$ cat src/rtl/bcd_to_bin_entry.sv
// bcd_to_bin_entry: two-digit BCD to 7-bit binary converter using reverse
// double-dabble. A conversion takes seven shift cycles, then one done cycle.
// START_EDGE = 0 accepts start as a level in IDLE; 1 accepts only its rising edge.
// Optional feature macro: BCD_RANGE_CHECK_EN. When it is defined, a request
// with a digit above 9 takes a one-cycle path to DONE and reports bin=0, err=1.
//
// state | meaning
// IDLE  | waiting for an accepted start; outputs hold the last result
// SHIFT | one reverse double-dabble iteration per cycle (busy high)
// DONE  | result valid, done high for this single cycle
module bcd_to_bin_entry #(
  parameter int START_EDGE = 0
) (
  input  logic       CLOCK_50,
  input  logic       KEY0,
  input  logic       start,
  input  logic [3:0] bcd_dezena,
  input  logic [3:0] bcd_unidade,
  output logic       busy,
  output logic       done,
  output logic [6:0] bin,
  output logic       err
);

  typedef enum logic [1:0] {IDLE, SHIFT, DONE} state_t;

  state_t      state_q, state_nxt;
  logic [7:0]  bcd_q, bcd_nxt;
  logic [6:0]  work_q, work_nxt;
  logic [2:0]  cnt_q, cnt_nxt;
  logic [6:0]  bin_q, bin_nxt;
  logic        start_q;
  logic        accept;
  logic [14:0] shifted;
  logic [3:0]  hi_sh, lo_sh;
  logic [7:0]  bcd_fix;

`ifdef BCD_RANGE_CHECK_EN
  logic        inv_q, inv_nxt;
  logic        err_q, err_nxt;
`endif

  // Level or rising-edge qualification of the request.
  assign accept = (START_EDGE != 0) ? (start & ~start_q) : start;

  // One iteration: shift {bcd, work} right, then correct nibbles that reached 8.
  assign shifted = {bcd_q, work_q} >> 1;
  assign hi_sh   = shifted[14:11];
  assign lo_sh   = shifted[10:7];
  assign bcd_fix = {(hi_sh >= 4'd8) ? (hi_sh - 4'd3) : hi_sh,
                    (lo_sh >= 4'd8) ? (lo_sh - 4'd3) : lo_sh};

  // Next-state and datapath update; everything holds unless a state acts on it.
  always_comb begin
    state_nxt = state_q;
    bcd_nxt   = bcd_q;
    work_nxt  = work_q;
    cnt_nxt   = cnt_q;
    bin_nxt   = bin_q;
`ifdef BCD_RANGE_CHECK_EN
    inv_nxt   = inv_q;
    err_nxt   = err_q;
`endif
    case (state_q)
      IDLE: begin
        if (accept) begin
          bcd_nxt   = {bcd_dezena, bcd_unidade};
          work_nxt  = '0;
          cnt_nxt   = '0;
`ifdef BCD_RANGE_CHECK_EN
          inv_nxt   = (bcd_dezena > 4'd9) || (bcd_unidade > 4'd9);
`endif
          state_nxt = SHIFT;
        end
      end
      SHIFT: begin
`ifdef BCD_RANGE_CHECK_EN
        if (inv_q) begin
          bin_nxt   = '0;
          err_nxt   = 1'b1;
          state_nxt = DONE;
        end else
`endif
        begin
          bcd_nxt  = bcd_fix;
          work_nxt = shifted[6:0];
          cnt_nxt  = cnt_q + 3'd1;
          if (cnt_q == 3'd6) begin
            bin_nxt   = shifted[6:0];
`ifdef BCD_RANGE_CHECK_EN
            err_nxt   = 1'b0;
`endif
            state_nxt = DONE;
          end
        end
      end
      DONE:    state_nxt = IDLE;
      default: state_nxt = IDLE;
    endcase
  end

  // FSM state register.
  always_ff @(posedge CLOCK_50 or negedge KEY0) begin
    if (!KEY0) state_q <= IDLE;
    else       state_q <= state_nxt;
  end

  // Datapath registers and start edge-detect history.
  always_ff @(posedge CLOCK_50 or negedge KEY0) begin
    if (!KEY0) begin
      bcd_q   <= '0;
      work_q  <= '0;
      cnt_q   <= '0;
      bin_q   <= '0;
      start_q <= 1'b0;
`ifdef BCD_RANGE_CHECK_EN
      inv_q   <= 1'b0;
      err_q   <= 1'b0;
`endif
    end else begin
      bcd_q   <= bcd_nxt;
      work_q  <= work_nxt;
      cnt_q   <= cnt_nxt;
      bin_q   <= bin_nxt;
      start_q <= start;
`ifdef BCD_RANGE_CHECK_EN
      inv_q   <= inv_nxt;
      err_q   <= err_nxt;
`endif
    end
  end

  assign busy = (state_q == SHIFT);
  assign done = (state_q == DONE);
  assign bin  = bin_q;
`ifdef BCD_RANGE_CHECK_EN
  assign err  = err_q;
`else
  assign err  = 1'b0;
`endif

endmodule

$ cat config.mk
export PLATFORM = asap7
export DESIGN_NAME = bcd_to_bin_entry
export DESIGN_NICKNAME = d
export VERILOG_FILES = /design/src/rtl/bcd_to_bin_entry.sv
export SDC_FILE = /design/constraint.sdc
export NUM_CORES = 1
export LEC_CHECK = 0
export BUFFER_PORTS_ARGS = -buffer_cell BUFx2_ASAP7_75t_R
export CORE_UTILIZATION = 56
export CORNER = TC
export DETAILED_ROUTE_END_ITERATION = 6
export MAX_ROUTING_LAYER = M5
export PLACE_DENSITY = 0.8
export SYNTH_ARGS = -nofsm -noshare
export SYNTH_HDL_FRONTEND = slang
export SYNTH_SLANG_ARGS = --single-unit
$ cat constraint.sdc
# times in ps, capacitances in fF
create_clock -name CLOCK_50 -period 260 [get_ports CLOCK_50]
set_input_delay 52 -clock CLOCK_50 [delete_from_list [all_inputs] [get_ports CLOCK_50]]
set_output_delay 52 -clock CLOCK_50 [all_outputs]
set_load 0.5 [all_outputs]
==> Word-level counts from Yosys, hierarchy flattened <==
Cells that the tools add are included.
{ "totals": {"register_bits": 27, "in_bits": 11, "output_inout_bits": 10, "elab_cells": 31} }
{ "classes": {"addsub": 3, "order_cmp": 2, "n_eq_ne": 5, "mux": 11, "n_reduce_logical": 5} }
{ "op_table": {"columns": ["op", "n"], "rows": [
  ["$pmux 8 s2", 1],
  ["$pmux 7 s2", 1],
  ["$mux 4", 2],
  ["$mux 8", 1],
  ["$mux 7", 1],
  ["$pmux 3 s2", 1],
  ["$reduce_and 2->1", 3],
  ["$ge 3x4->1 const B", 1],
  ["$ge 4x4->1 const B", 1],
  ["$mux 2", 2],
  ["$pmux 2 s2", 1],
  ["$sub 3x2->4 const B", 1],
  ["$sub 4x2->4 const B", 1],
  ["$add 3x1->3 const B", 1],
  ["$eq 3x3->1 const B", 1],
  ["$mux 3", 1],
  ["$eq 2x1->1 const B", 1],
  ["$eq 2x2->1 const B", 1],
  ["$logic_not 2->1", 1],
  ["$ne 2x1->1 const B", 1],
  ["$ne 2x2->1 const B", 1],
  ["$reduce_bool 2->1", 1]
]} }

==> Logic depth before layout (Yosys ltp) <==
Gate-level depths: netlist of run 1.
{ "depth": {"depth_word": 3, "ltp_mapped": 6, "ltp_nobuf": 5} }

==> Worst setup path before layout of run 1 <==
No wires, ideal clock.
{ "synth_path": {"path_kind": "register to register", "startpoint": "register state_q[1]", "endpoint": "register bin_q[6], in the netlist bin[6]", "setup_time_ps": 25.4, "arrival_ps": 192.2, "required_time_ps": 234.6, "path_slack_ps": 42.4, "stages_incl_launch_ff": 6, "n_path_buf": 1, "synth_period_minus_slack_ps": 217.6, "path_cell_list": "DFFASRHQNx1 > INVx1 > OR5x1 > BUFx6f > AND2x2 > AOI21x1"} }
{ "synth_via": {"elab_chain_len": 2} }
{ "synth_rtl": {"columns": ["element", "line", "rtl"], "rows": [
  ["start, declared", "27", "state_t state_q, state_nxt;"],
  ["start signal, assigned", "105", "else state_q <= state_nxt;"],
  ["$eq 2x1->1", "64", "case (state_q)"],
  ["$reduce_and 2->1 (no line)", null, null],
  ["end signal, assigned", "124", "bin_q <= bin_nxt;"],
  ["end, declared", "31", "logic [6:0] bin_q, bin_nxt;"]
]} }
No other way between the ends.
A chain may end at the register's enable or synchronous reset.

==> Worst setup path in the final report of run 1 <==
{ "layout_path": {"startpoint": "register state_q[0]", "endpoint": "output busy"} }
{ "layout_via": {"elab_chain_len": 1} }
{ "layout_rtl": {"columns": ["element", "line", "rtl"], "rows": [
  ["$eq 2x1->1", "133", "assign busy = (state_q == SHIFT);"],
  ["end, declared", "19", "output logic busy,"]
]} }
No other way between the ends.

==> impl_metrics.ini, run 1 <==
[sta]
max_slew_margin_pct = 65.9
fmax_ghz = 3.94
rsz0062_at_grt = yes
setup_viol = 0
period_share_pct = 97.6
fin_ws_ps = 6.37
hold_viol_final = 0
tightest_slew_ps = 109
hold_ws_ps = 9.98
setup_tns_ps = 0
period_minus_slack_ps = 254
slew_viol_final = 0
skew_ps = 5.88

[grt]
track_usage_pct = 8.42
grt_pass1_wl_um = 501
grt_start_max_net_pins = 27
grt-ovfl-total = 0
grt_pass1_vias = 1175

[power_and_ir_drop]
ir_worst_vdd_mv = 16.5
total_leakage_power_nw = 15.4
p_per_area_nw_per_um2 = 27000

[route]
drt_first_pass_iters = 2
via_count = 1219
vias_per_cell = 5.70
first_iter_violations = 32
wire_per_inst_um = 1.40
wl_m3_um = 157
routed_wl_um = 300
remaining_drc_errors = 0
dr_wl_m4_um = 22
wl_m2_um = 108
postRouteAntennaNets = 0

[placed_design]
postPlaceCellArea_um2 = 22.2
portBuffers = 19
place_congestion = 0.553
pre_cts_ws_ps = 24.7
post-dp-hpwl_um = 219

[critical_path]
endpoint_kind = output pin
path_class = reg2out
cp_data_arrival_time_ps = 202
worstPathMaxFanout = 6
worstPathRequired_ps = 208
startpoint_type = register

[yosys]
async_reset_ff_share_pct = 100
synth_common_cells = DFFASRHQNx1, INVx1, AND2x2, AOI21x1, OA21x2
synth_area_leaders = DFFASRHQNx1, AOI21x1, AND2x2
synthDistinctLibCells = 28
syn_avg_cell_area_um2 = 0.159
synth_seq_area_share_pct = 52.5
yosys.area.top_type = DFFASRHQNx1
yosys_register_bits = 26
synth-main-ff-cell = DFFASRHQNx1
yosysWarningCount = 1
synth_area_um2 = 18.8
synth_most_common_cell = DFFASRHQNx1
synth_cells = 118
synth_top_area_share_pct = 52.5

[die]
die_area_um2 = 60.7
core_um2 = 32.5
chipHeight_um = 7.79
io_pins = 21
die_w_um = 7.79
start_util_pct = 57.8
rows = 21

[clocking]
cts_buffer_depth = 2
htree_levels = 1
insertion_delay_ps = 52
numCtsBuffers = 3
cts_tree = done
cts_root_buffer = BUFx2
clock-sinks = 26
path_clk_slew_ps = 45

[final_layout]
regArea_um2 = 9.86
antenna_cells = 0
finalCoreUtilization_pct = 72.5
final_area_um2 = 23.5
num-fill-cells = 174
multiInputGateArea_um2 = 7.22
syn_to_final_growth_pct = 25.4
final_layout_size_suffix_gt1_share_pct = 34.9
nNetsFinal = 184

[job]
maxCapViolations = 0

[worst_hold_path]
min_path_type = in2async

[outcome]
status = finished clean
## critical path: stages, from the launching register on
cell and delay, ps:
DFFASRHQNx1 70, BUFx6f 25, INVx6 8, NAND2x2 17
INVx5 11, BUFx6f 17
## path summary, 6_finish.rpt
path / start / end / slack (ps) / cells after the start
worst max-delay path: state_q[0]$_DFFE_PN0P_ / busy / 6 / 5
worst min register to register: bcd_q[6]$_DFFE_PN0P_ / bcd_q[6]$_DFFE_PN0P_ / 56 / 1
worst min-delay path: KEY0 / state_q[1]$_DFFE_PN0P_ / 10 / 1
min in group CLOCK_50: bcd_dezena[3] / bcd_q[7]$_DFFE_PN0P_ / 15 / 2
worst max register to register: state_q[0]$_DFFE_PN0P_ / bcd_q[6]$_DFFE_PN0P_ / 10 / 7
max in group asynchronous: KEY0 / bcd_q[4]$_DFFE_PN0P_ / 223 / 1
## timing repair
| action | 4_1_cts | 5_1_grt |
|---|---|---|
| resized for setup | 3 | 6 |
| setup buffers | 4 | 3 |
| endpoints found under the setup margin | 1 | 2 |
| hold endpoints to repair | 0 | 0 |
| pin swaps | 0 | 1 |
| hold buffers | 0 | 0 |
## area by class of cell
| type | instances | share of cell area, % |
|---|---|---|
| well taps | 42 | 5.20 |
| inverters | 21 | 4.65 |
| clock inverters | 1 | 0.310 |
| multi-input cells | 64 | 30.7 |
| clock buffers | 3 | 0.929 |
| flip-flops and latches | 26 | 41.9 |
| tie cells | 27 | 5.02 |
| repair buffers | 30 | 11.3 |
## power by group
group / total [W] / leakage [nW] / internal (W) / switching, W
Sequential: 0.000250 / 4.44 / 0.000195 / 0.0000554
Combinational: 0.000336 / 10.7 / 0.000186 / 0.000150
Clock: 0.0000489 / 0.281 / 0.0000137 / 0.0000352
Total: 0.000636 / 15.4 / 0.000395 / 0.000241
## placed cells by master (no fill, tap or decap), types with 5 or more instances in the layout
| cell | netlist | routed |
|---|---|---|
| AND2x2 | 10 | 9 |
| DFFASRHQNx1 | 26 | 26 |
| AOI21x1 | 10 | 10 |
| AO22x1 | 6 | 6 |
| OAI22x1 | 6 | 6 |
| BUFx3 | 0 | 8 |
| AO21x1 | 5 | 5 |
| OA21x2 | 8 | 8 |
| BUFx6f | 3 | 5 |
| TIEHIx1 | 1 | 26 |
| BUFx2 | 2 | 20 |
| INVx1 | 18 | 18 |
## logic make-up (layout without fill, tap and decap cells)
logic type	after synthesis	after routing	synth area share [%]
and+or+nand+nor	21	21	10.8
other	2	27	0.466
xor gates and xnor gates	2	2	1.71
DFF	26	26	52.5
buffers and inverters	26	55	8.86
AOI/OAI and AO/OA	41	41	25.6
## stage by stage
stage / cells / power, W
final: 214 / 0.000636
after CTS: 211 / 0.000617
after global placement: 203 / 0.000546
after global routing: 214 / 0.000662
after detailed placement: 203 / 0.000551
after floorplan: 143 / 0.000502
## routing by layer
layer	GRT usage [%]	part of all wire (%)	vias to the layer above
M1	-	-	478
M2	13.4	36	664
M3	13.9	52	62
M4	1.96	7.3	15
M5	2.18	3.7	0
M6	-	0	0
M7	-	0	-
## registers in the layout (all words and copies together), names as in the netlist
register,flops
bin,7
bcd_q,8
cnt_q,3
state_q,2
work_q,6
Power figures use the tool's default switching activity.
==> inputs of run 2 (changes only) <==
--- a/config.mk
+++ b/config.mk
@@ -9,7 +9,6 @@
 export CORE_UTILIZATION = 56
 export CORNER = TC
 export DETAILED_ROUTE_END_ITERATION = 6
-export MAX_ROUTING_LAYER = M5
 export PLACE_DENSITY = 0.8
 export SYNTH_ARGS = -nofsm -noshare
 export SYNTH_HDL_FRONTEND = slang
==> run 2 against run 1 <==
Sequential power about the same; setup slack worse by 0.95 ps; wire length up 2.0%; die area unchanged; fmax down 0.37%; non-clock buffer count up 2; global-route usage down 1.9 points; clock power about the same; flip-flop and latch count unchanged; count of clock-buffer cells in the layout unchanged.
==> impl_metrics.ini, run 2 (synthesis results as in run 1) <==
[worst_hold_path]
min_path_type = in2async

[grt]
grt_pass1_wl_um = 513
grt.m3_usage_pct = 13.6
grt_use_m4_pct = 2.17
grt-ovfl-total = 0
track_usage_pct = 6.52
gr-usage-m2_pct = 14.4
busiest_layer = M2
grt_pass1_vias = 1188
grt_start_max_net_pins = 27

[power_and_ir_drop]
switching_power_w = 0.000242
ir_worst_vdd_mv = 15.8
internal_power_w = 0.000401
clkPwrFrac_pct = 7.6
total_leakage_power_nw = 15.7
power_frac_comb_pct = 53.3
p_per_area_nw_per_um2 = 27100
seqPwrFrac_pct = 39.1
p_sw_share_pct = 37.6

[placed_design]
post-dp-hpwl_um = 221
portBuffers = 19
place_congestion = 0.526
postPlaceCellArea_um2 = 22.2

[route]
postRouteAntennaNets = 0
wire_per_inst_um = 1.42
drt_first_pass_iters = 3
remaining_drc_errors = 0
via_count = 1281
vias_per_cell = 5.93
routed_wl_um = 306
first_iter_violations = 39

[die]
chipHeight_um = 7.79
die_area_um2 = 60.7
start_util_pct = 57.8
core_um2 = 32.5
io_pins = 21
die_w_um = 7.79
rows = 21

[critical_path]
crit_path_end = busy
cp_data_arrival_time_ps = 203
cp.depth = 5
critPathSlowestCell = DFFASRHQNx1
worstPathMaxFanout = 6
startpoint = state_q[0]$_DFFE_PN0P_
ff2ff_path_depth = 7
critPathMaxStageDelay_ps = 71
worstPathRequired_ps = 208
reg2reg_slack_ps = 6
timing.rr.start = state_q[0]$_DFFE_PN0P_
path_class = reg2out
crit_family = flip-flops
startpoint_type = register
r2r_end = bcd_q[6]$_DFFE_PN0P_
crit_chain = BUFx6f > INVx6 > NAND2x2 > INVx5 > BUFx6f
endpoint_kind = output pin
cp_num_buf_inv = 4
path_common_cell = BUFx6f

[sta]
fmax_ghz = 3.93
hold_viol_final = 0
setup_viol = 0
hold_ws_ps = 7.92
period_share_pct = 97.9
period_minus_slack_ps = 255
tightest_slew_ps = 114
skew_ps = 4.71
rsz0062_at_grt = yes
max_slew_margin_pct = 64.3
slew_viol_final = 0

[final_layout]
largest_reg_flops = 8
most-common-layout-cells = DFFASRHQNx1, TIEHIx1, BUFx2
antenna_cells = 0
nNetsFinal = 186
final_layout_size_suffix_gt1_share_pct = 35.6
final_area_um2 = 23.7
syn_to_final_growth_pct = 26.3
regArea_um2 = 9.86
num-fill-cells = 154
regMostFlops = bcd_q
multiInputGateArea_um2 = 7.22

[clocking]
numCtsBuffers = 3
path_clk_slew_ps = 44
cts_root_buffer = BUFx2
htree_levels = 1
clock-sinks = 26
cts_buffer_depth = 2
cts_tree = done
hold_buffers = 0
insertion_delay_ps = 50

[outcome]
status = finished clean

[job]
maxCapViolations = 0
## run 2: layer usage
| metal | wire, um | part of all wire, % | vias up |
|---|---|---|---|
| M1 | - | - | 482 |
| M2 | 106 | 35 | 703 |
| M3 | 160 | 52 | 81 |
| M4 | 30 | 9.8 | 15 |
| M5 | 9 | 2.9 | 0 |
| M6 | 0 | 0 | 0 |
| M7 | 0 | 0 | - |
## run 2: final cells by class
type | count | share of cell area (%)
tie cells | 27 | 4.98
repair buffers | 32 | 12.0
clock inverters | 1 | 0.308
clock buffers | 3 | 0.923
flip-flops and latches | 26 | 41.6
well taps | 42 | 5.17
inverters | 21 | 4.61
multi-input cells | 64 | 30.4
## run 2: metrics by stage
stage	total power, W	setup TNS (ps)	cells	setup WS, ps	utilization [%]
6_report	0.000643	0	216	5.42	73.0
3_3_place_gp	0.000546	0	203	34.1	68.5
3_5_place_dp	0.000551	0	203	25.4	68.5
5_1_grt	0.000668	-4.78	216	-3.57	73.0
2_1_floorplan	0.000502	0	143	42.4	-
4_1_cts	0.000617	0	211	0.253	71.0
## run 2: repair_timing
item,4_1_cts,5_1_grt
cloned,0,0
setup buffers,4,5
gates resized for setup,3,6
pin swaps,0,1
setup endpoints to repair,1,2
## run 2: worst min path at each step
stage	start	to	slack [ps]	cells past startpoint
after global placement	bcd_q[6]$_DFFE_PN0P_	bcd_q[6]$_DFFE_PN0P_	58	1
after detailed placement	bcd_q[6]$_DFFE_PN0P_	bcd_q[6]$_DFFE_PN0P_	59	1
after global routing	KEY0	bin[2]$_DFFE_PN0P_	8	1
after floorplan	KEY0	bcd_q[0]$_DFFE_PN0P_	31	0
final	KEY0	bin[2]$_DFFE_PN0P_	8	1
after CTS	KEY0	bin[2]$_DFFE_PN0P_	11	1
## run 2: power by group through the flow
stage | logic [W] | registers (W) | clock network [W]
2_1_floorplan | 0.000254 | 0.000249 | 0
5_1_grt | 0.000358 | 0.000255 | 0.0000540
4_1_cts | 0.000317 | 0.000251 | 0.0000501
3_3_place_gp | 0.000293 | 0.000253 | 0
6_report | 0.000343 | 0.000251 | 0.0000490
3_5_place_dp | 0.000296 | 0.000255 | 0
==> inputs of run 3 (changes only) <==
--- a/config.mk
+++ b/config.mk
@@ -9,7 +9,7 @@
 export CORE_UTILIZATION = 56
 export CORNER = TC
 export DETAILED_ROUTE_END_ITERATION = 6
-export PLACE_DENSITY = 0.8
+export PLACE_DENSITY = 0.9
 export SYNTH_ARGS = -nofsm -noshare
 export SYNTH_HDL_FRONTEND = slang
 export SYNTH_SLANG_ARGS = --single-unit
==> run 3 against run 2 <==
Largest power group unchanged; largest cell class unchanged; clock power up 20%; via count down 2.5%; non-clock buffer count down 3; highest routed layer unchanged; fmax about the same.
==> impl_metrics.ini, run 3 (synthesis results as in run 1) <==
[worst_hold_path]
min_path_type = in2async

[grt]
grt_pass1_wl_um = 532
track_usage_pct = 6.85
grt_start_max_net_pins = 27
grt_pass1_vias = 1224
grt-ovfl-total = 0

[critical_path]
endpoint_kind = output pin
path_common_cell = BUFx6f
critPathMaxStageDelay_ps = 72
crit_chain = BUFx6f > BUFx6f > AND2x2 > BUFx2
worstPathMaxFanout = 3
cp_data_arrival_time_ps = 203
path_class = reg2out
critPathSlowestCell = DFFASRHQNx1
r2r_end = bin[6]$_DFFE_PN0P_
startpoint_type = register
ff2ff_path_depth = 4
worstPathRequired_ps = 208
timing.rr.start = cnt_q[0]$_DFFE_PN0P_
reg2reg_slack_ps = 20

[placed_design]
place_congestion = 0.507
dp.cells = 203
pre_cts_ws_ps = 25.6
portBuffers = 19
post-dp-hpwl_um = 238

[sta]
fin_ws_ps = 5.34
fmax_ghz = 3.93
setup_tns_ps = 0
period_minus_slack_ps = 255
skew_ps = 4.91
hold_viol_final = 0
max_slew_margin_pct = 64.2
period_share_pct = 97.9
tightest_slew_ps = 114
slew_viol_final = 0
setup_viol = 0

[die]
core_um2 = 32.5
io_pins = 21
chipHeight_um = 7.79
die_area_um2 = 60.7
die_w_um = 7.79
start_util_pct = 57.8
rows = 21

[route]
drt_first_pass_iters = 2
first_iter_violations = 20
vias_per_cell = 5.86
wire_per_inst_um = 1.46
routed_wl_um = 310
remaining_drc_errors = 0
postRouteAntennaNets = 0
via_count = 1249

[clocking]
insertion_delay_ps = 50
path_clk_slew_ps = 42
numCtsBuffers = 3
clock-sinks = 26
cts_root_buffer = BUFx2
cts_tree = done
cts_buffer_depth = 2
htree_levels = 1

[outcome]
status = finished clean

[final_layout]
final_layout_size_suffix_gt1_share_pct = 34.5
num-fill-cells = 161
antenna_cells = 0
most-common-layout-cells = DFFASRHQNx1, TIEHIx1, BUFx2
largest_reg_flops = 8
syn_to_final_growth_pct = 24.4
instances_no_fill = 213
finalCoreUtilization_pct = 71.9
nNetsFinal = 183
regMostFlops = bcd_q

[power_and_ir_drop]
p_per_area_nw_per_um2 = 27300
power_w = 0.000637
ir_worst_vdd_mv = 17.2
total_leakage_power_nw = 14.9

[job]
maxCapViolations = 0
-- run 3: routing by layer --
layer	GRT usage (%)	up-vias	wire length (um)
M7	0	-	0
M4	1.75	17	21
M5	2.69	0	16
M2	14.2	687	107
M3	14.9	69	165
M1	-	476	-
M6	0	0	0
-- run 3: worst max path at each step --
stage	start	to	slack [ps]	cells after the start
2_1_floorplan	state_q[1]$_DFFE_PN0P_	bin[6]$_DFFE_PN0P_	42	5
3_3_place_gp	cnt_q[0]$_DFFE_PN0P_	bin[5]$_DFFE_PN0P_	35	4
3_5_place_dp	cnt_q[0]$_DFFE_PN0P_	bin[5]$_DFFE_PN0P_	26	4
4_1_cts	state_q[0]$_DFFE_PN0P_	busy	1	5
5_1_grt	state_q[0]$_DFFE_PN0P_	done	-0.09	4
6_report	state_q[0]$_DFFE_PN0P_	done	5	4
-- run 3: where the power goes --
group	switching, W	internal (W)	total, W
Clock	0.0000340	0.0000249	0.0000588
Sequential	0.0000559	0.000195	0.000251
Combinational	0.000148	0.000179	0.000327
Total	0.000238	0.000399	0.000637
-- run 3: cell type report --
class / instances / area (um2) / area share (%)
tie: 27 / 1.18 / 5.06
multi-input combinational: 64 / 7.16 / 30.7
timing repair buffer: 29 / 2.43 / 10.4
clock buffer: 4 / 0.394 / 1.69
sequential: 26 / 9.86 / 42.2
tap: 42 / 1.22 / 5.25
inverter: 21 / 1.09 / 4.68
-- run 3: per-stage QoR --
step                hold WS [ps]  instance area, um2
floorplan                   30.8                19.9
global placement            57.7                22.2
detailed placement          61.0                22.2
CTS                         12.4                23.0
global route                11.3                23.3
finish                      9.88                23.3
-- run 3: critical path: cells and delay by family, from the launching register on --
family                 cells  cell delay (ps)
flip-flops                 1               72
buffers and inverters      3               62
AND/OR/NAND/NOR            1               18
-- run 3: what timing repair did --
action | CTS | global route
setup buffers | 3 | 3
gates resized for setup | 3 | 3
hold buffers | 0 | 0
setup endpoints to repair | 1 | 1
pin swaps | 0 | 1
endpoints found under the hold margin | 0 | 0
